## config.mk

```make
export PLATFORM = ihp-sg13g2
export DESIGN_NAME = umi_mux_rr
export DESIGN_NICKNAME = d
export VERILOG_FILES = /design/src/rtl/umi_pkg.sv /design/src/rtl/umi_rr_arbiter.sv /design/src/rtl/umi_mux_rr.sv
export SDC_FILE = /design/constraint.sdc
export NUM_CORES = 1
export LEC_CHECK = 0
export BUFFER_PORTS_ARGS = -buffer_cell sg13g2_buf_2
export CAP_MARGIN = 10
export CORE_AREA = 18 18 478 481
export CTS_CLUSTER_SIZE = 7
export DETAILED_ROUTE_END_ITERATION = 8
export DIE_AREA = 0 0 496 499
export GPL_TIMING_DRIVEN = 1
export SETUP_SLACK_MARGIN = 0.15
export SLEW_MARGIN = 20
export SYNTH_ARGS = -nofsm -noshare
export SYNTH_HDL_FRONTEND = slang
export SYNTH_SLANG_ARGS = --single-unit
```

## constraint.sdc

```tcl
create_clock -name clk -period 4 [get_ports clk]
set_input_delay 0.2 -clock clk [delete_from_list [all_inputs] [get_ports clk]]
set_output_delay 0.2 -clock clk [all_outputs]
set_load 0.05 [all_outputs]
```

## src/rtl/umi_pkg.sv

```systemverilog
// Shared UMI definitions: default bus widths, the EOM bit position inside cmd,
// the mux lock-state encoding and a small index helper.
package umi_pkg;

  localparam int UMI_DW      = 128;
  localparam int UMI_CW      = 32;
  localparam int UMI_AW      = 64;
  localparam int UMI_EOM_BIT = 22;

  // IDLE arbitrates freely; LOCKED holds the output for one multi-beat transaction.
  typedef enum logic {
    ST_IDLE   = 1'b0,
    ST_LOCKED = 1'b1
  } mux_state_e;

  // Next index after idx, wrapping n-1 back to 0.
  function automatic int wrap_inc(input int idx, input int n);
    return (idx == n - 1) ? 0 : idx + 1;
  endfunction

endpackage

```

## src/rtl/umi_rr_arbiter.sv

```systemverilog
// Round-robin arbiter: grants the first requester at or after ptr_i, wrapping
// modulo N. Purely combinational; the caller owns and advances the pointer.
module umi_rr_arbiter #(
  parameter int N  = 4,
  parameter int PW = (N > 1) ? $clog2(N) : 1
) (
  input  logic [N-1:0]  req_i,
  input  logic [PW-1:0] ptr_i,
  output logic [N-1:0]  grant_o,
  output logic [PW-1:0] grant_idx_o
);

  // Scan offsets from farthest to nearest so the nearest requester wins last.
  always_comb begin
    grant_o     = '0;
    grant_idx_o = '0;
    for (int k = N - 1; k >= 0; k--) begin
      if (req_i[(int'(ptr_i) + k) % N]) begin
        grant_o                          = '0;
        grant_o[(int'(ptr_i) + k) % N]   = 1'b1;
        grant_idx_o                      = PW'((int'(ptr_i) + k) % N);
      end
    end
  end

endmodule

```

## src/rtl/umi_mux_rr.sv

```systemverilog
// N-to-1 UMI packet mux with round-robin arbitration and transaction locking:
// once an input wins, it keeps the output until it sends a beat with EOM set.
// Optional feature macro UMI_MUX_RR_OUTREG_EN adds a 2-entry output skid
// buffer so every umi_out_* is registered (1-cycle latency, full rate).
//
// Handshake: a beat moves on a side when valid & ready are both high in the
// same cycle; valid never depends on ready, ready may depend on valid.
module umi_mux_rr
  import umi_pkg::*;
#(
  parameter int N  = 4,
  parameter int DW = UMI_DW,
  parameter int CW = UMI_CW,
  parameter int AW = UMI_AW
) (
  input  logic            clk,
  input  logic            nreset,
  input  logic [N-1:0]    umi_in_valid,
  input  logic [N*CW-1:0] umi_in_cmd,
  input  logic [N*AW-1:0] umi_in_dstaddr,
  input  logic [N*AW-1:0] umi_in_srcaddr,
  input  logic [N*DW-1:0] umi_in_data,
  output logic [N-1:0]    umi_in_ready,
  output logic            umi_out_valid,
  output logic [CW-1:0]   umi_out_cmd,
  output logic [AW-1:0]   umi_out_dstaddr,
  output logic [AW-1:0]   umi_out_srcaddr,
  output logic [DW-1:0]   umi_out_data,
  input  logic            umi_out_ready
);

  localparam int PW  = (N > 1) ? $clog2(N) : 1;
  localparam int PKW = CW + 2 * AW + DW;

  mux_state_e     state_q, state_d;
  logic [PW-1:0]  ptr_q, ptr_d;
  logic [PW-1:0]  lock_idx_q, lock_idx_d;
  logic [N-1:0]   arb_grant, grant;
  logic [PW-1:0]  arb_idx, sel_idx;
  logic [PKW-1:0] sel_pkt;
  logic           sel_valid, sel_eom, side_ready, xfer;

  umi_rr_arbiter #(.N(N), .PW(PW)) u_arb (
    .req_i       (umi_in_valid),
    .ptr_i       (ptr_q),
    .grant_o     (arb_grant),
    .grant_idx_o (arb_idx)
  );

  // Grant source: live arbitration when idle, the stored owner when locked.
  always_comb begin
    grant   = arb_grant;
    sel_idx = arb_idx;
    if (state_q == ST_LOCKED) begin
      grant             = '0;
      grant[lock_idx_q] = 1'b1;
      sel_idx           = lock_idx_q;
    end
  end

  // Selected beat; forced invalid while reset is asserted.
  always_comb begin
    sel_pkt   = {umi_in_cmd[int'(sel_idx) * CW +: CW],
                 umi_in_dstaddr[int'(sel_idx) * AW +: AW],
                 umi_in_srcaddr[int'(sel_idx) * AW +: AW],
                 umi_in_data[int'(sel_idx) * DW +: DW]};
    sel_valid = nreset & (|(grant & umi_in_valid));
    sel_eom   = sel_pkt[PKW - CW + UMI_EOM_BIT];
    xfer      = sel_valid & side_ready;
  end

  assign umi_in_ready = grant & {N{side_ready & nreset}};

  // Lock/pointer next state: only a granted transfer moves either of them.
  always_comb begin
    state_d    = state_q;
    ptr_d      = ptr_q;
    lock_idx_d = lock_idx_q;
    if (xfer) begin
      if (sel_eom) begin
        state_d = ST_IDLE;
        ptr_d   = PW'(wrap_inc(int'(sel_idx), N));
      end else begin
        state_d    = ST_LOCKED;
        lock_idx_d = sel_idx;
      end
    end
  end

  // Lock/pointer state register.
  always_ff @(posedge clk or negedge nreset) begin
    if (!nreset) begin
      state_q    <= ST_IDLE;
      ptr_q      <= '0;
      lock_idx_q <= '0;
    end else begin
      state_q    <= state_d;
      ptr_q      <= ptr_d;
      lock_idx_q <= lock_idx_d;
    end
  end

`ifdef UMI_MUX_RR_OUTREG_EN
  // head_q drives the output; spare_q catches the beat accepted while the
  // head is stalled, which is what lets the input side stay ready for a cycle.
  logic [PKW-1:0] head_q, head_d, spare_q, spare_d;
  logic [1:0]     cnt_q, cnt_d;
  logic           pop;

  assign side_ready = (cnt_q != 2'd2);
  assign pop        = (cnt_q != 2'd0) & umi_out_ready;

  // Skid buffer next state for push, pop, or both in the same cycle.
  always_comb begin
    head_d  = head_q;
    spare_d = spare_q;
    cnt_d   = cnt_q;
    case ({xfer, pop})
      2'b10: begin
        if (cnt_q == 2'd0) head_d = sel_pkt;
        else               spare_d = sel_pkt;
        cnt_d = cnt_q + 2'd1;
      end
      2'b01: begin
        head_d = spare_q;
        cnt_d  = cnt_q - 2'd1;
      end
      2'b11: begin
        if (cnt_q == 2'd1) begin
          head_d = sel_pkt;
        end else begin
          head_d  = spare_q;
          spare_d = sel_pkt;
        end
      end
      default: ;
    endcase
  end

  // Skid buffer storage.
  always_ff @(posedge clk or negedge nreset) begin
    if (!nreset) begin
      head_q  <= '0;
      spare_q <= '0;
      cnt_q   <= 2'd0;
    end else begin
      head_q  <= head_d;
      spare_q <= spare_d;
      cnt_q   <= cnt_d;
    end
  end

  assign umi_out_valid = (cnt_q != 2'd0);
  assign {umi_out_cmd, umi_out_dstaddr, umi_out_srcaddr, umi_out_data} = head_q;
`else
  assign side_ready    = umi_out_ready;
  assign umi_out_valid = sel_valid;
  assign {umi_out_cmd, umi_out_dstaddr, umi_out_srcaddr, umi_out_data} = sel_pkt;
`endif

endmodule
```

Word level (Yosys, flattened, before mapping)
Cells that the tools add are included.

cells by class
  add/sub/neg operators = 4
  order comparisons = 10
  equal/unequal tests = 1
  shifts and indexed selects = 4
  muxes and demuxes = 33
  bitwise operators = 9
  reduce and logical (&&, ||, !) cells = 11

operator list
  operator             count
  $shiftx 256x9->64    2
  $shiftx 512x10->128  1
  $shiftx 128x8->32    1
  $mux 4               5
  $mux 1               13
  $lt 3x4->1 const B   3
  $mux 2               6
  $demux 1 s2          5
  $ge 3x1->1 const B   3
  $and 4x4->4          2
  $bmux 1 s2           4
  $lt 2x3->1 const B   2
  $reduce_or 2->1      3
  $logic_and 1x1->1    5
  $add 2x1->2 const B  2
  $add 2x2->2 const B  2
  $ge 2x1->1 const B   2
  $reduce_and 2->1     2
  $reduce_or 4->1      1
  $and 1x1->1          3
  $and 1x1->1 const A  3
  $eq 2x1->1 const B   1
  $not 1->1            1

storage, ports and cells
  bits in registers = 5

Depth between registers and ports, before layout
Gate-level depths: netlist of the first run.

  word-level depth = 17
  mapped depth = 10

By module
From an unflattened synthesis of the first run, not the netlist that was laid out.

unflattened totals
  cell total of the unflattened synthesis = 448
  area, all modules = 13172.5 µm²

by module, submodules not included
  module          times used  cells each  area an instance (µm²)  sequential area each (µm²)
  umi_mux_rr      1           417         12874.9                 244.9
  umi_rr_arbiter  1           31          297.6                   0.0

Least setup slack after synthesis of the first run
OpenSTA, ideal clock, no wires.

  path kind = input-to-output
  from = in umi_in_valid[1]
  to = out umi_out_data[0]
  arrival = 1.355 ns
  required time = 3.800 ns
  slack = 2.445 ns
  stages on the path = 10
  cells stage by stage = buf_8 nor2b_1 a22oi_1 buf_2 and3_2 or2_1 buf_8 buf_16 buf_16 mux4_1

between the ends
  word-level cells in the longest chain between the ends = 9
  elaborated cells between the ends (all ways) = 17
  classes of those cells = shift (1); mux (16)

ends and longest elaborated chain
  element                                    RTL line              RTL
  start, declared                            umi_mux_rr.sv:18      input logic [N-1:0] umi_in_valid,
  $bmux 1 s2                                 umi_rr_arbiter.sv:18  if (req_i[(int'(ptr_i) + k) % N]) begin
  $mux 1 (implied by the code) (2 in a row)  umi_rr_arbiter.sv:18
  $mux 2 (3 in a row)                        umi_rr_arbiter.sv:18
  $mux 2 (*)                                 umi_rr_arbiter.sv:18
  $mux 2 (*)                                 umi_mux_rr.sv:54      if (state_q == ST_LOCKED) begin
  $shiftx 512x10->128 (*)                    umi_mux_rr.sv:66      umi_in_data[int'(sel_idx) * DW +: DW]};
  end, declared                              umi_mux_rr.sv:28      output logic [DW-1:0] umi_out_data,

Every way passes the cells marked *; elsewhere a longest branch is shown, timed or not. The select of a mux whose other input is x is not followed.

Worst setup path in the final report of the first run
  from = reg ptr_q[1]
  to = out umi_out_srcaddr[42]

between the ends
  word-level cells in the longest chain between the ends = 10
  elaborated cells between the ends (all ways) = 20
  classes of those cells = add/sub (3); shift (1); mux (16)

ends and longest elaborated chain
  element                                    RTL line                                    RTL
  start, declared                            umi_mux_rr.sv:36                            logic [PW-1:0] ptr_q, ptr_d;
  start signal, assigned                     umi_mux_rr.sv:98                            ptr_q <= ptr_d;
  $add 2x2->2                                umi_rr_arbiter.sv:18, umi_rr_arbiter.sv:21
  $bmux 1 s2                                 umi_rr_arbiter.sv:18
  $mux 1 (implied by the code) (2 in a row)  umi_rr_arbiter.sv:18
  $mux 2 (3 in a row)                        umi_rr_arbiter.sv:18
  $mux 2 (*)                                 umi_rr_arbiter.sv:18
  $mux 2 (*)                                 umi_mux_rr.sv:54
  $shiftx 256x9->64 (*)                      umi_mux_rr.sv:65                            umi_in_srcaddr[int'(sel_idx) * AW +: AW],
  end, declared                              umi_mux_rr.sv:27                            output logic [AW-1:0] umi_out_srcaddr,

Marks and branches as above.

==> results of run 1 <==
==> worst max-delay path: stages (launching register included) <==
cell	delay, ns
dfrbpq_1	0.17
buf_1	0.13
buf_1	0.13
nand2b_1	0.10
a221oi_1	0.18
or3_1	0.41
buf_8	0.21
buf_1	0.19
buf_1	0.23
buf_1	0.28
mux4_1	0.22
buf_2	0.16
==> cell families (layout without fill, tap and decap cells) <==
logic type / Yosys count / in the layout / synth area share (%)
multiplexers: 292 / 292 / 78.4
AND/OR/NAND/NOR: 47 / 47 / 3.15
AO/OA/AOI/OAI: 25 / 25 / 2.01
other: 0 / 6 / 0
buffers and inverters: 86 / 1580 / 14.7
flip-flops: 5 / 5 / 1.74
==> final cells by class <==
type                    count  area, sq um
diodes                      6         32.7
clock buffers               3          136
clock inverters             1         5.44
fillers                 15800       185000
inverters                   9         49.0
multi-input cells         364        11800
flip-flops and latches      5          245
repair buffers           1567        14100
==> routing by layer <==
| layer | wire [um] | vias to the layer above | share of wire [%] |
|---|---|---|---|
| Metal2 | 78800 | 6695 | 43 |
| Metal5 | 4580 | - | 2.5 |
| Metal1 | - | 5498 | - |
| Metal3 | 91300 | 833 | 50 |
| Metal4 | 7790 | 188 | 4.3 |
==> registers in the layout (all words and copies together), names as in the netlist <==
| register | count |
|---|---|
| ptr_q | 2 |
| lock_idx_q | 2 |
| state_q | 1 |
==> synthesized netlist by cell type <==
cell type and instances:
mux2_2 1, a22oi_1 2, nand2b_2 1, o21ai_1 6, a21oi_1 6, or3_1 1
nor3_1 3, nand3b_1 4, or2_1 2, inv_1 9, a221oi_1 5, nand2b_1 4
nor2b_2 1, buf_16 31, dfrbpq_1 5, nor2_1 8, nand2_1 10, nor4_1 1
and2_1 4, and4_1 3, nor2b_1 4, buf_8 9, a21oi_2 2, buf_4 12
and3_2 1, buf_2 25, a21o_1 4, mux2_1 4, mux4_1 287
==> worst min path at each step <==
stage / end / cells after the start / slack (ns)
after floorplan: lock_idx_q[0] / 0 / 0.30
after global placement: ptr_q[0] / 1 / 0.37
after detailed placement: ptr_q[0] / 1 / 0.37
after CTS: ptr_q[1] / 1 / 0.32
after global routing: ptr_q[0] / 1 / 0.34
final: ptr_q[1] / 1 / 0.33
==> metrics by stage <==
step / hold slack, ns / setup WS, ns / cells
floorplan: 0.297 / 2.44 / 455
global placement: 0.373 / 1.26 / 1945
detailed placement: 0.373 / 1.24 / 1945
CTS: 0.322 / 1.14 / 1949
global route: 0.343 / 0.983 / 1955
finish: 0.329 / 1.25 / 1955
==> flow_summary.json, run 1 <==
{
  "status": "complete, no violations",
  "synth_cell_types": 29,
  "grt_pass1_wl_um": 215000,
  "reg2reg_depth": 11,
  "drv_fanout": 0,
  "crit_path_start": "ptr_q[1]",
  "fin_area_sq_um": 26400,
  "critPathKind": "reg -> out",
  "final_core_utilization_pct": 12.4,
  "first_pass_iters": 5,
  "synth.ff_latch_count": 5,
  "routed_wl_um": 182000,
  "postCtsSetupBuffers": 0,
  "cap_violations": 0,
  "core_sq_um": 212000,
  "die_area_sq_um": 248000,
  "fmax_mhz": 363,
  "cp_max_fo": 8,
  "std_cell_rows": 122,
  "skew_ns": 0.000212,
  "rsz0062_at_grt": "no",
  "synth_top_area_share_pct": 77.7,
  "critPathRequiredTime_ns": 3.80,
  "gp_congestion": 0.769,
  "vias_per_cell": 6.76,
  "yosys.area.top_type": "mux4_1",
  "synth.avg_cell_area_sq_um": 30.9,
  "num_io_pins": 1452,
  "cts_tree": "done",
  "setup_tns_ns": 0,
  "grt_max_degree": 9,
  "worst_slew_pin_slew_ns": 0.451,
  "ant_nets": 0,
  "metal4_usage_pct": 0.696,
  "reg2reg_slack_ns": 1.53,
  "post-route-period-util_pct": 68.8,
  "syn_area_sq_um": 14100,
  "end_kind": "output port",
  "synth_area_leaders": "mux4_1 (78%), buf_16 (10%), dfrbpq_1 (1.7%)",
  "wire_per_inst_um": 93.3,
  "drcViolationCount": 0,
  "layout.nets": 3109,
  "numClockSinks": 5,
  "startpoint_type": "register",
  "relSlewSlack_pct": 82.0,
  "grt-busiest-layer": "Metal2",
  "tapCellCount": 0,
  "cp-endpoint": "umi_out_srcaddr[42]",
  "final_common_cell": "buf_2",
  "io_buffers": 1451,
  "grt_pass1_vias": 13900,
  "drt_iter0_markers": 1052,
  "vias": 13200,
  "area_growth_pct": 87.4,
  "ys_warn_count": 1,
  "placed_cell_area_sq_um": 26200,
  "syn-num-nets": 1614,
  "layout_common_cells": "buf_2 (1,471), mux4_1 (287), buf_1 (87), inv_1 (10), nand2_1 (10)",
  "start_util_pct": 6.64,
  "numCtsBuffers": 3,
  "cts_buffer_depth": 2,
  "final-setup-viol-count": 0,
  "final.min_clock_period_ns": 2.75,
  "yosysSeqAreaShare_pct": 1.74,
  "min_path_type": "in -> async",
  "hold_viol_final": 0,
  "dp_hpwl_um": 175000,
  "use_metal2_pct": 18.1,
  "clkTransAtPathRegs_ns": 0.02,
  "grt_overflow": 0,
  "synthCells": 455,
  "cts.repair.resized": 0,
  "cts_root_buffer": "buf_16",
  "holdBufCountCts": 0,
  "clk_latency_ns": 0.12,
  "crit_arrival_ns": 2.55,
  "die_h_um": 499,
  "antenna_found_initial": 69,
  "chipWidth_um": 496,
  "metal3_usage_pct": 16.3,
  "finalMaxSlewViolations": 0,
  "r2r_start": "ptr_q[1]",
  "layout-drive-gt1-share_pct": 76.4,
  "r2r-end": "ptr_q[0]",
  "gr-usage-all-layers_pct": 8.98,
  "cts_max_level": 1
}
Power of run 1 is not shown: default switching activity piles up to over one toggle a cycle in this logic, so the estimate is an artifact.
==> run 2: changes to the inputs <==
- CORE_AREA: 18 18 478 481 -> 18 18 472 475
- DIE_AREA: 0 0 496 499 -> 0 0 490 493
- clock period: 4 -> 2.6 ns (I/O delays scaled with it)
==> flow_summary.json, run 2 (synthesized netlist as in run 1, its figures left out) <==
{
  "status": "complete, no violations",
  "critPathKind": "reg -> out",
  "wl_metal4_um": 9320,
  "gp_congestion": 0.870,
  "final-setup-viol-count": 0,
  "cts_buffer_depth": 2,
  "cts_max_level": 1,
  "worstPathBufferInverterCount": 5,
  "rsz0062_at_grt": "no",
  "fmax_mhz": 445,
  "grt_pass1_vias": 13800,
  "cts.repair.resized": 0,
  "clkTransAtPathRegs_ns": 0.02,
  "antenna_found_initial": 62,
  "crit_path_frequent_cell": "buf_4",
  "area_growth_pct": 103,
  "cap_violations": 0,
  "setup_tns_ns": 0,
  "wire_per_inst_um": 98.5,
  "n_fill_cell": 15200,
  "start_util_pct": 6.84,
  "routed_wl_um": 193000,
  "drv_fanout": 0,
  "vias_per_cell": 6.63,
  "drcViolationCount": 0,
  "min_path_type": "in -> async",
  "first_pass_iters": 5,
  "std_cell_rows": 120,
  "end_kind": "output port",
  "final.min_clock_period_ns": 2.25,
  "cts_tree": "done",
  "layout_common_cells": "buf_2 (1,421), mux4_1 (287), buf_1 (76), buf_16 (63)",
  "grt_max_degree": 9,
  "worst_slew_pin_slew_ns": 0.393,
  "dr_wl_metal3_um": 94700,
  "num_io_pins": 1452,
  "crit_arrival_ns": 2.12,
  "postCtsSetupBuffers": 0,
  "layout-drive-gt1-share_pct": 77.0,
  "crit_family": "buffers and inverters",
  "multi_input_area_sq_um": 11800,
  "cp_max_fo": 8,
  "wl_metal2_um": 86500,
  "reg2reg_slack_ns": 0.81,
  "gr-usage-all-layers_pct": 9.81,
  "vias": 13000,
  "finalMaxSlewViolations": 0,
  "hold_viol_final": 0,
  "skew_ns": 0.000187,
  "tapCellCount": 0,
  "biggestRegsByFlops": "lock_idx_q x2, ptr_q x2, state_q x1",
  "chipWidth_um": 490,
  "core_sq_um": 206000,
  "cts_root_buffer": "buf_16",
  "critPathRequiredTime_ns": 2.47,
  "holdBufCountCts": 0,
  "cp_slowest_cell": "mux4_1",
  "layout.nets": 3109,
  "ant_nets": 0,
  "grt_pass1_wl_um": 228000,
  "numClockSinks": 5,
  "dp_hpwl_um": 186000,
  "die_h_um": 493,
  "final_common_cell": "buf_2",
  "relSlewSlack_pct": 84.3,
  "seqCellArea_sq_um": 245,
  "post-route-period-util_pct": 86.5,
  "clk_latency_ns": 0.12,
  "slowest_delay_ns": 0.31,
  "die_area_sq_um": 242000,
  "drt_iter0_markers": 989,
  "numCtsBuffers": 3,
  "io_buffers": 1451,
  "startpoint_type": "register",
  "path_cells": "and2_1 -> a22oi_1 -> and3_2 -> or2_1 -> buf_8 -> buf_4 -> buf_4 -> buf_1 -> mux4_1 -> buf_2",
  "grt_overflow": 0
}
run 2: cell count changes in the layout (fill, tap and decap cells not counted), sizes merged:
cell and delta:
antennanp +2
run 2: final cells by class:
type	count	area share, %
diodes	8	0.152
clock buffers	3	0.476
clock inverters	1	0.0190
inverters	9	0.171
multi-input cells	364	41.1
flip-flops and latches	5	0.857
repair buffers	1567	57.2
run 2: through the flow:
stage / util (%) / instances / hold slack (ns) / instance area [sq um] / setup WS [ns]
after global placement: 13.8 / 1945 / 0.363 / 28400 / 0.349
after floorplan: - / 455 / 0.227 / 14100 / 1.12
after global routing: 13.9 / 1955 / 0.266 / 28600 / 0.159
after CTS: 13.9 / 1949 / 0.262 / 28500 / 0.215
final: 13.9 / 1957 / 0.271 / 28600 / 0.351
after detailed placement: 13.8 / 1945 / 0.362 / 28400 / 0.345
run 2: final timing paths:
| path | startpoint | endpoint | cells after the start |
|---|---|---|---|
| max in group asynchronous | nreset | ptr_q[0] | 1 |
| min in group clk | ptr_q[0] | ptr_q[0] | 1 |
| hold / removal | nreset | lock_idx_q[1] | 1 |
| setup reg to reg | ptr_q[1] | ptr_q[1] | 9 |
| hold reg to reg | ptr_q[0] | ptr_q[0] | 1 |
| setup / recovery | ptr_q[0] | umi_out_data[8] | 10 |
run 2: layer usage:
| layer | global-route usage (%) | part of all wire, % |
|---|---|---|
| Metal2 | 20.4 | 45 |
| Metal3 | 17.6 | 49 |
| Metal4 | 1.22 | 4.8 |
| Metal5 | 0.273 | 1.1 |
Power of run 2 is left out for the same reason.
==> run 3: changes to the inputs <==
- CORE_AREA: 18 18 472 475 -> 22 22 476 479
- DIE_AREA: 0 0 490 493 -> 0 0 498 501
==> flow_summary.json, run 3 (synthesized netlist as in run 1, its figures left out) <==
{
  "cts_root_buffer": "buf_16",
  "crit_path_start": "ptr_q[0]",
  "io_buffers": 1451,
  "clkTransAtPathRegs_ns": 0.02,
  "first_pass_iters": 5,
  "n_fill_cell": 15200,
  "skew_ns": 0.000292,
  "cts.repair.resized": 0,
  "r2r-end": "ptr_q[0]",
  "seqCellArea_sq_um": 245,
  "chipWidth_um": 498,
  "grt_overflow": 0,
  "multi_input_area_sq_um": 11800,
  "dp_hpwl_um": 191000,
  "path_cells": "and2_1 -> a22oi_1 -> and3_2 -> or2_1 -> buf_8 -> buf_1 -> buf_2 -> mux4_1 -> buf_2",
  "layout_common_cells": "buf_2 (1,444), mux4_1 (287), buf_1 (80), buf_16 (37)",
  "biggestRegsByFlops": "lock_idx_q x2, ptr_q x2, state_q x1",
  "slowest_delay_ns": 0.29,
  "clk_latency_ns": 0.12,
  "postCtsSetupBuffers": 0,
  "ant_nets": 0,
  "cts_buffer_depth": 2,
  "worst_slew_pin_slew_ns": 0.380,
  "reg2reg_slack_ns": 0.97,
  "tapCellCount": 0,
  "final_common_cell": "buf_2",
  "cap_violations": 0,
  "cts_tree": "done",
  "die_area_sq_um": 249000,
  "area_growth_pct": 96.9,
  "crit_path_frequent_cell": "buf_2",
  "drv_fanout": 0,
  "holdBufCountCts": 0,
  "cp-endpoint": "umi_out_cmd[7]",
  "critPathRequiredTime_ns": 2.47,
  "numCtsBuffers": 3,
  "core_sq_um": 206000,
  "vias": 13400,
  "vias_per_cell": 6.84,
  "die_h_um": 501,
  "gp_congestion": 0.865,
  "finalMaxSlewViolations": 0,
  "crit_arrival_ns": 2.11,
  "gr-usage-all-layers_pct": 9.78,
  "grt_max_degree": 9,
  "drcViolationCount": 0,
  "antenna_found_initial": 85,
  "min_path_type": "in -> async",
  "wire_per_inst_um": 101,
  "reg2reg_depth": 8,
  "start_util_pct": 6.84,
  "critPathKind": "reg -> out",
  "post-route-period-util_pct": 86.2,
  "relSlewSlack_pct": 84.9,
  "routed_wl_um": 198000,
  "cp_max_fo": 8,
  "cp_slowest_cell": "mux4_1",
  "grt_pass1_vias": 13800,
  "status": "complete, no violations",
  "setup_tns_ns": 0,
  "layout.nets": 3113,
  "final-setup-viol-count": 0,
  "fmax_mhz": 446,
  "layout-drive-gt1-share_pct": 76.8,
  "num_io_pins": 1452,
  "cts_max_level": 1,
  "final.min_clock_period_ns": 2.24,
  "r2r_start": "state_q",
  "drt_iter0_markers": 1002,
  "rsz0062_at_grt": "no",
  "numClockSinks": 5,
  "hold_viol_final": 0,
  "startpoint_type": "register",
  "end_kind": "output port",
  "std_cell_rows": 120,
  "grt_pass1_wl_um": 233000
}
run 3: worst min-delay path by stage:
stage	slack, ns	endpoint
floorplan	0.23	lock_idx_q[0]
global placement	0.36	ptr_q[0]
detailed placement	0.38	ptr_q[0]
CTS	0.27	state_q
global route	0.28	ptr_q[1]
finish	0.27	ptr_q[1]
run 3: critical path, delay by kind of cell, from the launching register on:
kind                   cells  cell delay [ns]
AOI/OAI and AO/OA          1             0.20
muxes                      1             0.29
and+or+nand+nor            3             0.46
DFF                        1             0.21
buffers and inverters      4             0.81
run 3: area by class of cell:
type | count | area share, %
diodes | 5 | 0.0983
clock buffers | 3 | 0.491
clock inverters | 1 | 0.0197
inverters | 9 | 0.177
multi-input cells | 364 | 42.4
flip-flops and latches | 5 | 0.885
repair buffers | 1571 | 55.9
run 3: metrics by stage:
step	utilization [%]	setup slack [ns]	area (sq um)	std cells	hold WS, ns
floorplan	-	1.12	14100	455	0.227
global placement	13.4	0.371	27500	1949	0.364
detailed placement	13.4	0.398	27500	1949	0.383
CTS	13.4	0.305	27700	1953	0.268
global route	13.5	0.205	27700	1958	0.283
finish	13.5	0.358	27700	1958	0.271
run 3: routing by layer:
layer	wire (um)	part of all wire, %	vias to the layer above	global-route usage, %
Metal1	-	-	5506	-
Metal2	88700	45	6844	20.3
Metal3	98100	49	842	17.7
Metal4	9560	4.8	192	1.18
Metal5	1940	0.98	-	0.153
Power of run 3 is left out for the same reason.
